--- src/rtl/ram_arb_pkg.sv ---
// Shared constants for the two-requester RAM port arbiter.
package ram_arb_pkg;

    localparam int unsigned DEF_ADDR_W = 2;
    localparam int unsigned DEF_DATA_W = 2;
    localparam int unsigned DEF_CNT_W  = 4;

    typedef enum logic [1:0] {
        IDLE   = 2'b00,
        ACCESS = 2'b01,
        RESP   = 2'b10
    } state_t;

    localparam logic REQ_A = 1'b0;
    localparam logic REQ_B = 1'b1;

endpackage

--- src/rtl/ram_port_arbiter_rr_pick2.sv ---
// Combinational two-way round-robin chooser; on a tie the requester that
// was not granted last wins.
module rr_pick2
    import ram_arb_pkg::*;
(
    input  logic req_a,
    input  logic req_b,
    input  logic last,
    output logic valid,
    output logic winner
);

    always_comb begin
        valid  = req_a | req_b;
        winner = REQ_A;
        if (req_a && req_b) begin
            winner = (last == REQ_A) ? REQ_B : REQ_A;
        end else if (req_b) begin
            winner = REQ_B;
        end
    end

endmodule

--- src/rtl/ram_port_arbiter.sv ---
// Round-robin arbiter sequencing one access at a time on a single-port RAM
// for requesters A and B, with per-requester completion counters.
module ram_port_arbiter
    import ram_arb_pkg::*;
#(
    parameter int unsigned ADDR_W = DEF_ADDR_W,
    parameter int unsigned DATA_W = DEF_DATA_W,
    parameter int unsigned CNT_W  = DEF_CNT_W
) (
    input  logic              clk,
    input  logic              reset,
    input  logic              a_req,
    input  logic              a_we,
    input  logic [ADDR_W-1:0] a_addr,
    input  logic [DATA_W-1:0] a_wdata,
    output logic              a_gnt,
    output logic              a_done,
    output logic [DATA_W-1:0] a_rdata,
    input  logic              b_req,
    input  logic              b_we,
    input  logic [ADDR_W-1:0] b_addr,
    input  logic [DATA_W-1:0] b_wdata,
    output logic              b_gnt,
    output logic              b_done,
    output logic [DATA_W-1:0] b_rdata,
    output logic              mem_en,
    output logic              mem_we,
    output logic [ADDR_W-1:0] mem_addr,
    output logic [DATA_W-1:0] mem_wdata,
    input  logic [DATA_W-1:0] mem_rdata,
    output logic              busy,
    output logic [CNT_W-1:0]  a_cnt,
    output logic [CNT_W-1:0]  b_cnt
);

    state_t             state, state_next;
    logic               last, last_next;
    logic               pick_valid, pick_winner;
    logic               a_gnt_next, b_gnt_next, a_done_next, b_done_next;
    logic               mem_en_next, mem_we_next, busy_next;
    logic [ADDR_W-1:0]  mem_addr_next;
    logic [DATA_W-1:0]  mem_wdata_next, a_rdata_next, b_rdata_next;
    logic [CNT_W-1:0]   a_cnt_next, b_cnt_next;

    rr_pick2 u_pick (
        .req_a  (a_req),
        .req_b  (b_req),
        .last   (last),
        .valid  (pick_valid),
        .winner (pick_winner)
    );

    // The mem_* registers double as the latched command; last identifies
    // the owner of the transaction in flight.
    always_comb begin
        state_next     = state;
        last_next      = last;
        a_gnt_next     = 1'b0;
        b_gnt_next     = 1'b0;
        a_done_next    = 1'b0;
        b_done_next    = 1'b0;
        mem_en_next    = 1'b0;
        mem_we_next    = mem_we;
        mem_addr_next  = mem_addr;
        mem_wdata_next = mem_wdata;
        a_rdata_next   = a_rdata;
        b_rdata_next   = b_rdata;
        a_cnt_next     = a_cnt;
        b_cnt_next     = b_cnt;
        busy_next      = busy;

        case (state)
            IDLE: begin
                busy_next = 1'b0;
                if (pick_valid) begin
                    state_next  = ACCESS;
                    last_next   = pick_winner;
                    busy_next   = 1'b1;
                    mem_en_next = 1'b1;
                    if (pick_winner == REQ_A) begin
                        a_gnt_next     = 1'b1;
                        mem_we_next    = a_we;
                        mem_addr_next  = a_addr;
                        mem_wdata_next = a_wdata;
                    end else begin
                        b_gnt_next     = 1'b1;
                        mem_we_next    = b_we;
                        mem_addr_next  = b_addr;
                        mem_wdata_next = b_wdata;
                    end
                end
            end
            ACCESS: begin
                state_next = RESP;
            end
            RESP: begin
                state_next = IDLE;
                busy_next  = 1'b0;
                if (last == REQ_A) begin
                    a_done_next = 1'b1;
                    a_cnt_next  = a_cnt + CNT_W'(1);
                    if (!mem_we) a_rdata_next = mem_rdata;
                end else begin
                    b_done_next = 1'b1;
                    b_cnt_next  = b_cnt + CNT_W'(1);
                    if (!mem_we) b_rdata_next = mem_rdata;
                end
            end
            default: begin
                state_next = IDLE;
                busy_next  = 1'b0;
            end
        endcase
    end

    always_ff @(posedge clk) begin
        if (reset) begin
            state     <= IDLE;
            last      <= REQ_B;
            a_gnt     <= 1'b0;
            b_gnt     <= 1'b0;
            a_done    <= 1'b0;
            b_done    <= 1'b0;
            mem_en    <= 1'b0;
            mem_we    <= 1'b0;
            mem_addr  <= '0;
            mem_wdata <= '0;
            a_rdata   <= '0;
            b_rdata   <= '0;
            a_cnt     <= '0;
            b_cnt     <= '0;
            busy      <= 1'b0;
        end else begin
            state     <= state_next;
            last      <= last_next;
            a_gnt     <= a_gnt_next;
            b_gnt     <= b_gnt_next;
            a_done    <= a_done_next;
            b_done    <= b_done_next;
            mem_en    <= mem_en_next;
            mem_we    <= mem_we_next;
            mem_addr  <= mem_addr_next;
            mem_wdata <= mem_wdata_next;
            a_rdata   <= a_rdata_next;
            b_rdata   <= b_rdata_next;
            a_cnt     <= a_cnt_next;
            b_cnt     <= b_cnt_next;
            busy      <= busy_next;
        end
    end

endmodule

--- config.mk ---
export PLATFORM = ihp-sg13g2
export DESIGN_NAME = ram_port_arbiter
export DESIGN_NICKNAME = d
export VERILOG_FILES = /design/src/rtl/ram_arb_pkg.sv /design/src/rtl/ram_port_arbiter_rr_pick2.sv /design/src/rtl/ram_port_arbiter.sv
export SDC_FILE = /design/constraint.sdc
export NUM_CORES = 1
export LEC_CHECK = 0
export BUFFER_PORTS_ARGS = -buffer_cell sg13g2_buf_2
export CAP_MARGIN = 0
export CORE_UTILIZATION = 56
export DETAILED_ROUTE_END_ITERATION = 6
export HOLD_SLACK_MARGIN = 0.15
export PLACE_DENSITY = 0.86
export SLEW_MARGIN = 20
export SYNTH_ARGS = -nofsm -noshare
export SYNTH_HDL_FRONTEND = slang
export SYNTH_SLANG_ARGS = --single-unit
--- constraint.sdc ---
create_clock -name clk -period 1.6 [get_ports clk]
set_clock_uncertainty 0.2 [all_clocks]
set_input_delay 0.16 -clock clk [delete_from_list [all_inputs] [get_ports clk]]
set_output_delay 0.16 -clock clk [all_outputs]
set_load 0.05 [all_outputs]
--- ihp-sg13g2_excerpts/config.mk ---
# Excerpt of ihp-sg13g2/config.mk
# The design's config.mk overrides what is set with ?=.
export DONT_USE_CELLS += \
sg13g2_lgcp_1 \
sg13g2_sighold \
sg13g2_slgcp_1 \
sg13g2_dfrbp_2
export IO_PLACER_V ?= Metal2
export IO_PLACER_H ?= Metal3
export MIN_ROUTING_LAYER    ?= Metal2
export MAX_ROUTING_LAYER    ?= Metal5
--- ihp-sg13g2_excerpts/tech.lef ---
# Excerpt of ihp-sg13g2/lef/sg13g2_tech.lef
LAYER Metal2
  TYPE ROUTING ;
  DIRECTION VERTICAL ;
  PITCH 0.48 ;
  WIDTH 0.20 ;
END Metal2
LAYER Metal3
  TYPE ROUTING ;
  DIRECTION HORIZONTAL ;
  PITCH 0.42 ;
  WIDTH 0.20 ;
END Metal3
LAYER Metal4
  TYPE ROUTING ;
  DIRECTION VERTICAL ;
  PITCH 0.48 ;
  WIDTH 0.20 ;
END Metal4
LAYER Metal5
  TYPE ROUTING ;
  DIRECTION HORIZONTAL ;
  PITCH 0.42 ;
  WIDTH 0.20 ;
END Metal5
# Excerpt of ihp-sg13g2/lef/sg13g2_stdcell.lef
SITE CoreSite
  CLASS CORE ;
  SIZE 0.48 BY 3.78 ;
END CoreSite
--- ihp-sg13g2_excerpts/setRC.tcl ---
# Excerpt of ihp-sg13g2/setRC.tcl
# kohm/um and pF/um, for estimates until the routed wires are extracted.
set_layer_rc -layer Metal2 -resistance 2.53519E-03 -capacitance 1.69121E-04
set_layer_rc -layer Metal3 -resistance 1.54329E-03 -capacitance 1.82832E-04
set_layer_rc -layer Metal4 -resistance 6.31424E-04 -capacitance 1.66454E-04
set_layer_rc -layer Metal5 -resistance 6.84051E-04 -capacitance 8.57431E-05
set_wire_rc -signal -resistance 2.07259E-03 -capacitance 1.73072E-04
set_wire_rc -clock -resistance 2.48603E-03 -capacitance 1.44812E-04
--- ihp-sg13g2_excerpts/cells.lib ---
/* Excerpt of the cell library that the flow read, with its values unchanged. Cells: for some kinds
   of gate, the type with the most instances after synthesis of run 1. It also covers part of the
   worst setup path after synthesis of run 1. Some of that path's arcs have their delay table, with
   only the index points near the path's slews and loads. Where several tables fit an arc's edges,
   the slowest sets its delay; tables that set no delay on this path are left out. Other cells,
   attributes and tables are omitted. */
/* ihp-sg13g2/lib/sg13g2_stdcell_typ_1p20V_25C.lib */
library (sg13g2_stdcell_typ_1p20V_25C) {
  delay_model : table_lookup;
  capacitive_load_unit (1,pf);
  leakage_power_unit : "1pW";
  time_unit : "1ns";
  voltage_unit : "1V";
  input_threshold_pct_fall : 50;
  input_threshold_pct_rise : 50;
  nom_temperature : 25;
  nom_voltage : 1.2;
  output_threshold_pct_fall : 50;
  output_threshold_pct_rise : 50;
  slew_lower_threshold_pct_fall : 20;
  slew_lower_threshold_pct_rise : 20;
  slew_upper_threshold_pct_fall : 80;
  slew_upper_threshold_pct_rise : 80;
  operating_conditions (sg13g2_stdcell_typ_1p20V_25C) {
    process : 1;
    temperature : 25;
    voltage : 1.2;
  }
  lu_table_template (TIMING_DELAY_7x7ds1) {
    variable_1 : input_net_transition;
    variable_2 : total_output_net_capacitance;
  }
  cell (sg13g2_a221oi_1) {
    area : 14.5152;
    cell_leakage_power : 157.856;
    pin (Y) {
      direction : "output";
      function : "!((A1*A2)+(B1*B2)+C1)";
    }
    pin (A1) {
      direction : "input";
      capacitance : 0.00296655;
    }
    pin (A2) {
      direction : "input";
      capacitance : 0.00300247;
    }
    pin (B1) {
      direction : "input";
      capacitance : 0.00292453;
    }
    pin (B2) {
      direction : "input";
      capacitance : 0.00302059;
    }
    pin (C1) {
      direction : "input";
      capacitance : 0.0028559;
    }
  }
  cell (sg13g2_dfrbpq_1) {
    area : 48.9888;
    cell_leakage_power : 510.516;
    pin (Q) {
      direction : "output";
      function : "IQ";
      timing () {
        related_pin : "CLK";
        timing_sense : non_unate;
        timing_type : rising_edge;
        cell_rise (TIMING_DELAY_7x7ds1) {
          index_1 ("0.0186, 0.0966");
          index_2 ("0.039, 0.0648");
          values ( \
            "0.264872, 0.336742", \
            "0.303134, 0.374646" \
          );
        }
      }
    }
    pin (CLK) {
      direction : "input";
      capacitance : 0.00276968;
    }
    pin (D) {
      direction : "input";
      capacitance : 0.00141962;
    }
    pin (RESET_B) {
      direction : "input";
      capacitance : 0.00508666;
    }
    ff (IQ,IQN) {
      clear : "RESET_B'";
      clocked_on : "CLK";
      next_state : "D";
    }
  }
  cell (sg13g2_inv_1) {
    area : 5.4432;
    cell_leakage_power : 63.0032;
    pin (Y) {
      direction : "output";
      function : "!(A)";
    }
    pin (A) {
      direction : "input";
      capacitance : 0.00286745;
    }
  }
  cell (sg13g2_mux2_1) {
    area : 18.144;
    pin (X) {
      direction : "output";
      function : "(!S*A0)+(S*A1)";
      timing () {
        related_pin : "S";
        timing_sense : negative_unate;
        timing_type : combinational;
        when : "(A0 * !A1)";
        cell_fall (TIMING_DELAY_7x7ds1) {
          index_1 ("0.0186, 0.0966, 0.174");
          index_2 ("0.001, 0.0234");
          values ( \
            "0.138607, 0.204684", \
            "0.171992, 0.237997", \
            "0.193266, 0.259153" \
          );
        }
      }
    }
    pin (A0) {
      direction : "input";
      capacitance : 0.00278055;
    }
    pin (A1) {
      direction : "input";
      capacitance : 0.00288461;
    }
    pin (S) {
      direction : "input";
      capacitance : 0.00505031;
    }
  }
  cell (sg13g2_nand2b_1) {
    area : 9.072;
    pin (Y) {
      direction : "output";
      function : "!(!A_N*B)";
      timing () {
        related_pin : "B";
        timing_sense : negative_unate;
        timing_type : combinational;
        cell_fall (TIMING_DELAY_7x7ds1) {
          index_1 ("0.174, 0.3294");
          index_2 ("0.001, 0.0234");
          values ( \
            "0.0754259, 0.198831", \
            "0.0940075, 0.24977" \
          );
        }
      }
    }
    pin (A_N) {
      direction : "input";
      capacitance : 0.00224218;
    }
    pin (B) {
      direction : "input";
      capacitance : 0.00302537;
    }
  }
  cell (sg13g2_nor2b_1) {
    area : 9.072;
    cell_leakage_power : 130.258;
    pin (Y) {
      direction : "output";
      function : "!(A+!B_N)";
    }
    pin (A) {
      direction : "input";
      capacitance : 0.00292348;
    }
    pin (B_N) {
      direction : "input";
      capacitance : 0.00226593;
    }
  }
  cell (sg13g2_nor3_2) {
    area : 16.3296;
    pin (Y) {
      direction : "output";
      function : "!(A+B+C)";
      timing () {
        related_pin : "B";
        timing_sense : negative_unate;
        timing_type : combinational;
        cell_rise (TIMING_DELAY_7x7ds1) {
          index_1 ("0.0966, 0.174, 0.3294");
          index_2 ("0.001, 0.0468");
          values ( \
            "0.0892436, 0.298488", \
            "0.103805, 0.324675", \
            "0.121817, 0.374676" \
          );
        }
      }
    }
    pin (A) {
      direction : "input";
      capacitance : 0.00575969;
    }
    pin (B) {
      direction : "input";
      capacitance : 0.0057518;
    }
    pin (C) {
      direction : "input";
      capacitance : 0.00557185;
    }
  }
}
* Yosys cells after proc, flatten, opt, wreduce, memory -nomap -nowiden
Index checks and enable logic that the tools add are counted.
** Word-level totals
- Register bits :: 26
- Latch bits :: 0
- RAM bits :: 0
- Bits in read-only memories :: 0
- Bits of input ports :: 16
- Logic and storage cells :: 49
- Memories :: 0
** Cells by class
- Add/subtract/negate cells :: 2
- $mul :: 0
- Divide/modulo/power cells :: 0
- $lt $le $gt $ge :: 0
- Equal/unequal tests :: 3
- Shift operators :: 0
- Muxes and demuxes :: 13
- Bitwise logic cells :: 6
- Reduce and logical (&&, ||, !) cells :: 10
** Operator list (count)
- $add A4 B1 Y4 const B :: 2
- $mux W1 :: 8
- $mux W2 :: 3
- $reduce_and A2 Y1 :: 3
- $reduce_and A3 Y1 :: 2
- $not A1 Y1 :: 5
- $pmux W2 S2 :: 1
- $reduce_or A2 Y1 :: 2
- $reduce_or A3 Y1 :: 1
- $eq A2 B1 Y1 const B :: 1
- $eq A2 B2 Y1 const B :: 1
- $logic_not A2 Y1 :: 1
- $ne A2 B2 Y1 const B :: 1
- $pmux W1 S2 :: 1
- $logic_and A1 B1 Y1 :: 1
- $or A1 B1 Y1 :: 1

* Logic depth before layout (Yosys ltp)
Gate-level depths: netlist of run 1.
- Word-level depth :: 3
- Mapped depth :: 5

* Hierarchy
A second synthesis of run 1 with hierarchy kept.
** Second synthesis, totals
- Cells, all modules :: 119
- Area total of the unflattened synthesis :: 2320.6 um2
** Modules (own cells, without submodules)
- ram_port_arbiter :: times used 1, cells an instance 116, area each 2297.0 um2, seq. area each 1273.7 um2
- rr_pick2 :: times used 1, cells an instance 3, area each 23.6 um2, seq. area each 0.0 um2

* Least setup slack after synthesis of run 1
No wires, ideal clock.
- Kind :: register to register
- Start point :: register a_cnt[0]
- End point :: register a_cnt[3]
- Library setup time :: 122 ps
- Arrival :: 774 ps
- Data required time :: 1278 ps
- Path slack :: 504 ps
- Stages on the path, launching flop included :: 4
- Path buffers :: 0
- Period minus slack after synthesis :: 1096 ps
- Cell sequence :: dfrbpq_1 nand2b_1 nor3_2 mux2_1
** Between the ends
- Word-level cells in the longest chain between the ends :: 1
** Ends and longest elaborated chain
- from (decl) :: line ram_port_arbiter.sv:32 : output logic [CNT_W-1:0] a_cnt,
- from (signal assigned) :: line ram_port_arbiter.sv:146 : a_cnt <= a_cnt_next;
- $add A4 B1 Y4 :: line ram_port_arbiter.sv:101 : a_cnt_next = a_cnt + CNT_W'(1);
No other way between the ends.
A chain may end at the register's enable or synchronous reset.

* Worst setup path in the final report of run 1
- Start point :: input b_req
- End point :: register a_gnt
** Between the ends
- Word-level cells in the longest chain between the ends :: 3
** Ends and longest elaborated chain
- from (decl) :: line ram_port_arbiter.sv:19 : input logic b_req,
- $mux W1, or another cell as far along :: line ram_port_arbiter_rr_pick2.sv:18 : end else if (req_b) begin
- $mux W1 / $not A1 Y1 (equally long branches)
- $mux W1 / $reduce_or A3 Y1 (equally long branches)
- to (signal assigned) :: line ram_port_arbiter.sv:136 : a_gnt <= a_gnt_next;
- to (decl) :: line ram_port_arbiter.sv:16 : output logic a_gnt,
Several ways; a longest one is shown, not always the timed one.

* Use of the excerpt's cells after synthesis of run 1
** Instances and area
- dfrbpq_1 :: count 26, area of all instances 1273.7 um2
- inv_1 :: count 13, area of all instances 70.8 um2
- a221oi_1 :: count 10, area of all instances 145.2 um2
- nor2b_1 :: count 10, area of all instances 90.7 um2
- mux2_1 :: count 8, area of all instances 145.2 um2
- nor3_2 :: count 5, area of all instances 81.6 um2
- nand2b_1 :: count 2, area of all instances 18.1 um2
- types not in the excerpt (22) :: count 54, area of all instances 540.7 um2
- all cells :: count 128, area of all instances 2366.0 um2

* Slew, load and delay along the worst setup path after synthesis of run 1
No wires, ideal clock.
** Launch
- Kind :: register to register
- Launch clock arrival :: 0.0000 ns
** Arcs
- dfrbpq_1 :: arc CLK->Q, transitions rise->rise, input slew 0.0000 ns, load capacitance 0.0590 pF, cell delay 0.3116 ns
- nand2b_1 :: arc B->Y, transitions rise->fall, input slew 0.2459 ns, load capacitance 0.0166 pF, cell delay 0.1805 ns
- nor3_2 :: arc B->Y, transitions fall->rise, input slew 0.1325 ns, load capacitance 0.0051 pF, cell delay 0.1152 ns
- mux2_1 :: arc S->X, transitions rise->fall, input slew 0.0803 ns, load capacitance 0.0014 pF, cell delay 0.1663 ns
** End of the path
- Arrival :: 0.7736 ns
- Data required time :: 1.2781 ns
- Path slack :: 0.5045 ns

==> results of run 1 <==
routing by layer:
layer	share of wire	global-route usage	wire length, µm
Metal2	0.58	0.207	2710
Metal3	0.39	0.0920	1830
Metal4	0.028	0	132
Metal5	0	0	0
cell usage after synthesis (3+ instances only):
library cell | instances | area [µm²]
dfrbpq_1 | 26 | 1270
inv_1 | 13 | 70.8
a221oi_1 | 10 | 145
nor2b_1 | 10 | 90.7
o21ai_1 | 9 | 81.6
mux2_1 | 8 | 145
nor2_1 | 8 | 58.1
and2_1 | 6 | 54.4
nor3_2 | 5 | 81.6
a21oi_1 | 4 | 36.3
buf_4 | 3 | 43.5
nand3b_1 | 3 | 38.1
nor3_1 | 3 | 27.2
sequential cells by signal, summed over array words and instances (netlist names), 2 cells and up:
register / cells
state: 2
a_rdata: 2
mem_addr: 2
mem_wdata: 2
b_rdata: 2
b_cnt: 4
a_cnt: 4
power by group:
part | internal, mW | switching, mW | total [mW]
combinational | 0.0972 | 0.121 | 0.218
sequential | 0.910 | 0.0120 | 0.922
clock | 0.0665 | 0.128 | 0.195
what timing repair did:
item,4_1_cts,5_1_grt
hold buffers,24,0
hold endpoints to repair,20,0
gates resized for setup,0,1
setup buffers,0,3
setup endpoints to repair,0,1
worst max-delay path by stage:
stage / start / end / slack (ps) / cells after the start
after global placement: state[1] / b_cnt[3] / 430 / 3
after global routing: state[1] / b_cnt[1] / 3 / 4
final: b_req / a_gnt / 40 / 7
after CTS: b_req / a_gnt / 30 / 7
after floorplan: a_cnt[0] / a_cnt[3] / 500 / 3
after detailed placement: state[1] / b_rdata[0] / 380 / 3
kinds of logic (layout without fill, tap and decap cells):
logic type             after synthesis  count (layout)  share of synthesized area
AO/OA/AOI/OAI                       24              24                      0.117
XOR/XNOR                             1               1                    0.00613
buffers and inverters               21              92                     0.0721
flip-flops                          26              26                      0.538
multiplexers                         8               8                     0.0613
other                                1              26                    0.00307
AND/OR/NAND/NOR                     47              47                      0.202
per-stage QoR:
step | utilization | hold slack (ps)
2_1_floorplan | - | 33.0
3_3_place_gp | 0.731 | 98.4
3_5_place_dp | 0.731 | 102
4_1_cts | 0.846 | 162
5_1_grt | 0.852 | 181
6_report | 0.852 | 156
cells in the final DEF, fill, tap and decap left out, drive strengths merged:
master       instances
inv                 15
or4                  1
buf                 53
nand3b               3
a21oi                4
tiehi               26
nor2                 9
a221oi              10
or2                  1
nand3                1
nand2b               3
nand2                3
and2                 6
nor2b               10
a21o                 1
nor3                 8
o21ai                9
xnor2                1
dfrbpq              26
mux2                 8
dlygate4sd3         24
or3                  2
area by class of cell:
type	count	area, µm²	area share
multi-input cells	80	914	0.276
clock buffers	5	45.4	0.0137
flip-flops and latches	26	1270	0.384
inverters	13	70.8	0.0213
repair buffers	72	811	0.245
clock inverters	2	10.9	0.00328
tie cells	26	189	0.0569
==> impl_metrics.tcl, run 1 <==
set metrics [dict create \
    run_status "completed" \
    sinks_on_clock_net 26 \
    grt_setup_unrepaired "false" \
    synth_warn 1 \
    power_mw 1.33 \
    drtAntennaViolNets 0 \
    numCtsBuffers 5 \
    totalNegativeSetupSlack_ps 0 \
    timing.final.ws_setup_ps 38.1 \
    synthesis.area_per_instance_um2 18.5 \
    critPathRequiredTime_ps 1490 \
    place_inst 190 \
    port-buffer-count 38 \
    worst-setup-path-type "primary input to flop" \
    critical-path-top-delay-family "buffers and inverters" \
    slew-limit-headroom 0.873 \
    hold_start "state[1]" \
    power_density_nw_per_um2 403 \
    placement_rows 16 \
    finish.net_count 240 \
    detail_route.vias_per_cell 5.31 \
    worstReg2RegEnd "b_cnt[1]" \
    p_leak_nw 62.5 \
    post-route-drc-count 0 \
    clk-insertion-delay-late_ps 210 \
    chipWidth_um 100 \
    globalplace.congestion 0.557 \
    pins_over_their_fanout_limit 0 \
    critical_path.endpoint_type "flop" \
    post-route-period-util 0.976 \
    grt_first_pass_wirelength_mm 7.47 \
    timing.rr.start "state[1]" \
    grt_antenna_before_repair 0 \
    n_tap_cell 0 \
    grtUsageTotal 0.0711 \
    antenna_cells 0 \
    firstDrtPassIters 4 \
    routed_wire_length_per_instance_um 20.8 \
    hold-path-endpoint "state[1]" \
    fp.coreArea_um2 3890 \
    start_kind "primary input" \
    detailed_place_hpwl_mm 3.46 \
    number_of_global_route_vias_before_repair 1140 \
    hp-class "flop to flop" \
    tritoncts "built" \
    tightest_slew_ps 318 \
    initial_core_util 0.608 \
    ys_ff_latch 26 \
    n_fill_cell 136 \
    vias 1190 \
    clock_path_buffers 2 \
    chain_of_cells_forming_the_critical_path "dlygate4sd3_1, buf_2, buf_2, nor2_1, or4_1, a21oi_1, dlygate4sd3_1" \
    report.final.slew_viol_count 0 \
    grt_start_max_net_pins 9 \
    gr-total-overflow 0 \
    r2r_setup_slack_ps 100 \
    cts.root.buffer_cell "buf_2" \
    area.growth.synth_to_final_pct 40.1 \
    dp_slack_ps 384 \
    io_pins 39 \
    timing.max_cap.violations 0 \
    synth_area_um2 2370 \
    post_synth_inst_count 128 \
    setup-violations-final 0 \
    synth_sequential_area_ratio 0.538 \
    hold_depth 1 \
    netlist-cell-type-count 29 \
    finish.cell_count_without_fillers 224 \
    final-hold-violation-count 0 \
    synth-main-ff-cell "dfrbpq_1" \
    timing.critical_path.arrival_ps 1460 \
    die-area_um2 10000 \
    drive_above_1_share 0.237 \
    htree_levels 2 \
    routed_wl_mm 4.67 \
    slowest_delay_ps 380 \
    final.min_clock_period_ps 1560 \
    fp.dieH_um 100 \
    worstPathBufferInverterCount 4 \
    highest_delay_cell_along_the_critical_path "dlygate4sd3_1" \
    power.ir.vdd_worst_mv 4.59 \
    clock.fmax_mhz 640 \
    design_area_um2 3310 \
    ff2ff_path_depth 4 \
    place_area_um2 2840 \
    clkTransAtPathRegs_ps 70 \
    drt-initial-drc-count 77 \
    timing.critical_path.fanout_max 5 \
]
Power figures use the tool's default switching activity.
==> run 2, diff against run 1 <==
==> constraint.sdc (replaced) <==
create_clock -name clk -period 2 [get_ports clk]
set_clock_uncertainty 0.2 [all_clocks]
set_input_delay 0.2 -clock clk [delete_from_list [all_inputs] [get_ports clk]]
set_output_delay 0.2 -clock clk [all_outputs]
set_load 0.05 [all_outputs]
==> impl_metrics.tcl, run 2 (same netlist as run 1, synthesis figures left out) <==
set metrics [dict create \
    run_status "completed" \
    n_tap_cell 0 \
    power.ir.vdd_worst_mv 3.84 \
    detailed_place_hpwl_mm 3.29 \
    port-buffer-count 38 \
    clock.fmax_mhz 529 \
    start_kind "primary input" \
    io_pins 39 \
    grt_setup_unrepaired "false" \
    postCtsResizedCells 0 \
    cts.root.buffer_cell "buf_2" \
    drt-initial-drc-count 87 \
    fp.coreArea_um2 3890 \
    timing.max_cap.violations 0 \
    slowest_delay_ps 400 \
    report.final.slew_viol_count 0 \
    numCtsBuffers 5 \
    pins_over_their_fanout_limit 0 \
    cts.repair_timing.setup_buffer_count 0 \
    drtAntennaViolNets 0 \
    grt_start_max_net_pins 9 \
    critical_path.endpoint_type "flop" \
    worstPathBufferInverterCount 4 \
    final-hold-violation-count 0 \
    grt_first_pass_wirelength_mm 7.01 \
    number_of_global_route_vias_before_repair 1144 \
    vias 1149 \
    clkTransAtPathRegs_ps 80 \
    finish.net_count 234 \
    tritoncts "built" \
    final.min_clock_period_ps 1890 \
    antenna_cells 0 \
    chain_of_cells_forming_the_critical_path "dlygate4sd3_1, buf_2, and2_1, o21ai_1, dlygate4sd3_1, a221oi_1, dlygate4sd3_1" \
    sinks_on_clock_net 26 \
    post-route-drc-count 0 \
    p_leak_nw 66.8 \
    area.growth.synth_to_final_pct 37.0 \
    grt_antenna_before_repair 0 \
    clock_path_buffers 2 \
    globalplace.congestion 0.551 \
    power_mw 1.07 \
    initial_core_util 0.608 \
    placement_rows 16 \
    final_cell_mix "buf_2, dfrbpq_1, tiehi" \
    slew-limit-headroom 0.864 \
    grtUsageTotal 0.0664 \
    post-route-period-util 0.945 \
    setup-violations-final 0 \
    fp.dieH_um 100 \
    highest_delay_cell_along_the_critical_path "dlygate4sd3_1" \
    hp-class "flop to flop" \
    routed_wire_length_per_instance_um 20.8 \
    gr-total-overflow 0 \
    timing.final.ws_setup_ps 109 \
    mostFrequentLayoutCell "buf_2" \
    power_density_nw_per_um2 330 \
    routed_wl_mm 4.53 \
    drive_above_1_share 0.239 \
    worst-setup-path-type "primary input to flop" \
    totalNegativeSetupSlack_ps 0 \
    timing.critical_path.arrival_ps 1790 \
    reg.largest.list "a_cnt x4, b_cnt x4" \
    chipWidth_um 100 \
    tightest_slew_ps 341 \
    htree_levels 2 \
    firstDrtPassIters 4 \
    detail_route.vias_per_cell 5.27 \
    dp_slack_ps 793 \
    critical-path-top-delay-family "buffers and inverters" \
    critPathRequiredTime_ps 1900 \
    timing.critical_path.fanout_max 6 \
    postCtsHoldBufs 21 \
    die-area_um2 10000 \
    crit_path_frequent_cell "dlygate4sd3_1" \
    clk-insertion-delay-late_ps 210 \
]
[run 2: metal layers]
layer   up-vias  routed length, µm  track usage
Metal5        -                  0            0
Metal4        0                 74            0
Metal3       20               1840       0.0927
Metal2      516               2620        0.184
Metal1      613                  -            -
[run 2: per-stage QoR]
step | hold slack, ps | std cells | cell area, µm² | utilization
floorplan | 73.0 | 153 | 2550 | -
global placement | 101 | 190 | 2840 | 0.731
detailed placement | 100 | 190 | 2840 | 0.731
CTS | 153 | 218 | 3240 | 0.833
global route | 179 | 218 | 3240 | 0.833
finish | 155 | 218 | 3240 | 0.833
[run 2: area by class of cell]
cell class / instances / area [µm²]
timing repair buffer: 66 / 738
multi-input combinational: 80 / 914
fill: 132 / 648
tie: 26 / 189
clock inverter: 2 / 10.9
inverter: 13 / 70.8
clock buffer: 5 / 45.4
sequential: 26 / 1270
[run 2: worst paths after layout]
check / from / end / slack (ps) / cells after the start
worst max register to register: last / mem_wdata[0] / 140 / 6
worst min register to register: a_cnt[0] / a_cnt[0] / 150 / 2
worst min-delay path: a_cnt[0] / a_cnt[0] / 150 / 2
worst max-delay path: a_req / mem_wdata[0] / 110 / 7
[run 2: power by group]
group	switching (mW)	internal, mW
registers	0.0106	0.727
clock network	0.106	0.0533
logic	0.0960	0.0765
[run 2: worst min-delay path, cell delays in order (launching register included)]
cell and delay, ps:
dfrbpq_1 220, o21ai_1 50, a21oi_1 50
==> run 3, diff against run 2 <==
--- a/config.mk
+++ b/config.mk
@@ -7,10 +7,11 @@
 export LEC_CHECK = 0
 export BUFFER_PORTS_ARGS = -buffer_cell sg13g2_buf_2
 export CAP_MARGIN = 0
-export CORE_UTILIZATION = 56
+export CORE_UTILIZATION = 47
 export DETAILED_ROUTE_END_ITERATION = 6
 export HOLD_SLACK_MARGIN = 0.15
-export PLACE_DENSITY = 0.86
+export PLACE_DENSITY = 0.76
+export SKIP_CTS_REPAIR_TIMING = 1
 export SLEW_MARGIN = 20
 export SYNTH_ARGS = -nofsm -noshare
 export SYNTH_HDL_FRONTEND = slang
==> constraint.sdc (replaced) <==
create_clock -name clk -period 1.65 [get_ports clk]
set_clock_uncertainty 0.2 [all_clocks]
set_input_delay 0.165 -clock clk [delete_from_list [all_inputs] [get_ports clk]]
set_output_delay 0.165 -clock clk [all_outputs]
set_load 0.05 [all_outputs]
==> impl_metrics.tcl, run 3 (same netlist as run 1, synthesis figures left out) <==
set metrics [dict create \
    crit_start "a_req" \
    r2r_setup_slack_ps 120 \
    power_report.internal_total_mw 1.09 \
    critical_path.endpoint_type "flop" \
    n_tap_cell 0 \
    detailed_place_hpwl_mm 3.29 \
    globalplace.congestion 0.529 \
    post-route-drc-count 0 \
    power_frac_clock 0.183 \
    slowest_delay_ps 400 \
    numCtsBuffers 5 \
    highest_delay_cell_along_the_critical_path "dlygate4sd3_1" \
    wl_metal2_mm 2.46 \
    placement_rows 18 \
    drt-initial-drc-count 71 \
    grt_antenna_before_repair 0 \
    sinks_on_clock_net 26 \
    critPathRequiredTime_ps 1530 \
    combPwrFrac 0.147 \
    worst-setup-path-type "primary input to flop" \
    die-area_um2 11200 \
    detail_route.vias_per_cell 5.10 \
    fp.dieH_um 106 \
    final.min_clock_period_ps 1560 \
    clkTransAtPathRegs_ps 50 \
    routed_wl_mm 4.35 \
    timing.final.ws_setup_ps 88.3 \
    mostFrequentLayoutCell "buf_2" \
    final_core_util 0.669 \
    hp-class "primary input to flop" \
    post-route-period-util 0.947 \
    timing.max_cap.violations 0 \
    routed_wire_length_per_instance_um 20.3 \
    htree_levels 2 \
    grt_first_pass_wirelength_mm 6.61 \
    tritoncts "built" \
    grtUsageTotal 0.0545 \
    setup-violations-final 0 \
    metal3RoutedLength_mm 1.83 \
    cts.root.buffer_cell "buf_4" \
    start_kind "primary input" \
    grt_setup_unrepaired "false" \
    drtAntennaViolNets 0 \
    fp.coreArea_um2 4800 \
    critical_path.endpoint "mem_addr[0]" \
    vias 1091 \
    finish.net_count 230 \
    p_leak_nw 119 \
    report.final.slew_viol_count 0 \
    timing.rr.start "last" \
    pwr-share-seq 0.669 \
    final-hold-violation-count 0 \
    io_pins 39 \
    timing.critical_path.fanout_max 5 \
    whs_ps 130 \
    route.metal4.wl_um 63 \
    firstDrtPassIters 4 \
    clock.fmax_mhz 640 \
    grt_start_max_net_pins 9 \
    clock_path_buffers 2 \
    run_status "completed" \
    dp_slack_ps 446 \
    power.ir.vdd_worst_mv 7.65 \
    number_of_global_route_vias_before_repair 1065 \
    clk-insertion-delay-late_ps 200 \
    final_cell_mix "buf_2, dfrbpq_1, tiehi" \
    pins_over_their_fanout_limit 0 \
    chipWidth_um 106 \
    power_density_nw_per_um2 419 \
    drive_above_1_share 0.243 \
    ff2ff_path_depth 5 \
    totalNegativeSetupSlack_ps 0 \
    antenna_cells 0 \
    initial_core_util 0.493 \
    worstReg2RegEnd "mem_addr[1]" \
    switchingPower_mw 0.256 \
    area.growth.synth_to_final_pct 35.8 \
    crit_path_frequent_cell "dlygate4sd3_1" \
    chain_of_cells_forming_the_critical_path "dlygate4sd3_1, buf_2, nor2_1, nand2b_1, a221oi_1, dlygate4sd3_1" \
    gr-total-overflow 0 \
    timing.critical_path.arrival_ps 1440 \
    slew-limit-headroom 0.867 \
    n_fill_cell 242 \
    tightest_slew_ps 333 \
    reg.largest.list "a_cnt x4, b_cnt x4" \
    sw_frac_of_total 0.190 \
    port-buffer-count 38 \
]
run 3: how the worst min path moves through the flow:
stage                from        to  cells past startpoint
finish               b_we    mem_we                      4
floorplan           b_req     a_gnt                      1
global placement     busy      busy                      1
CTS                 reset  b_cnt[1]                      2
global route         b_we    mem_we                      4
detailed placement   busy      busy                      1
run 3: critical path: cells and delay by family:
family                 cells  cell delay [ps]
buffers and inverters      3              840
AND/OR/NAND/NOR            2              240
AO/OA/AOI/OAI              1              190
run 3: power groups by stage:
stage / combinational, mW / sequential, mW / clock [mW]
after detailed placement: 0.162 / 0.912 / 0
after global placement: 0.159 / 0.911 / 0
after global routing: 0.216 / 0.902 / 0.283
after CTS: 0.162 / 0.901 / 0.255
final: 0.198 / 0.901 / 0.246
after floorplan: 0.0784 / 0.953 / 0
run 3: routing by layer:
| metal | vias to the layer above | global-route usage | share of wire |
|---|---|---|---|
| Metal5 | - | 0 | 0 |
| Metal1 | 605 | - | - |
| Metal3 | 14 | 0.0844 | 0.42 |
| Metal4 | 0 | 0 | 0.014 |
| Metal2 | 472 | 0.140 | 0.56 |
run 3: layout make-up:
class	instances	area [µm²]	area share
Sequential cell	26	1270	0.396
Multi-Input combinational cell	80	914	0.285
Timing Repair Buffer	62	682	0.212
Tie cell	26	189	0.0587
Clock buffer	5	72.6	0.0226
Inverter	13	70.8	0.0220
Clock inverter	2	10.9	0.00339
run 3: per-stage QoR:
step / cells / total power [mW] / instance area [µm²]
after floorplan: 153 / 1.03 / 2550
after global placement: 189 / 1.07 / 2840
after detailed placement: 189 / 1.07 / 2840
after CTS: 196 / 1.32 / 2920
after global routing: 214 / 1.40 / 3210
final: 214 / 1.35 / 3210
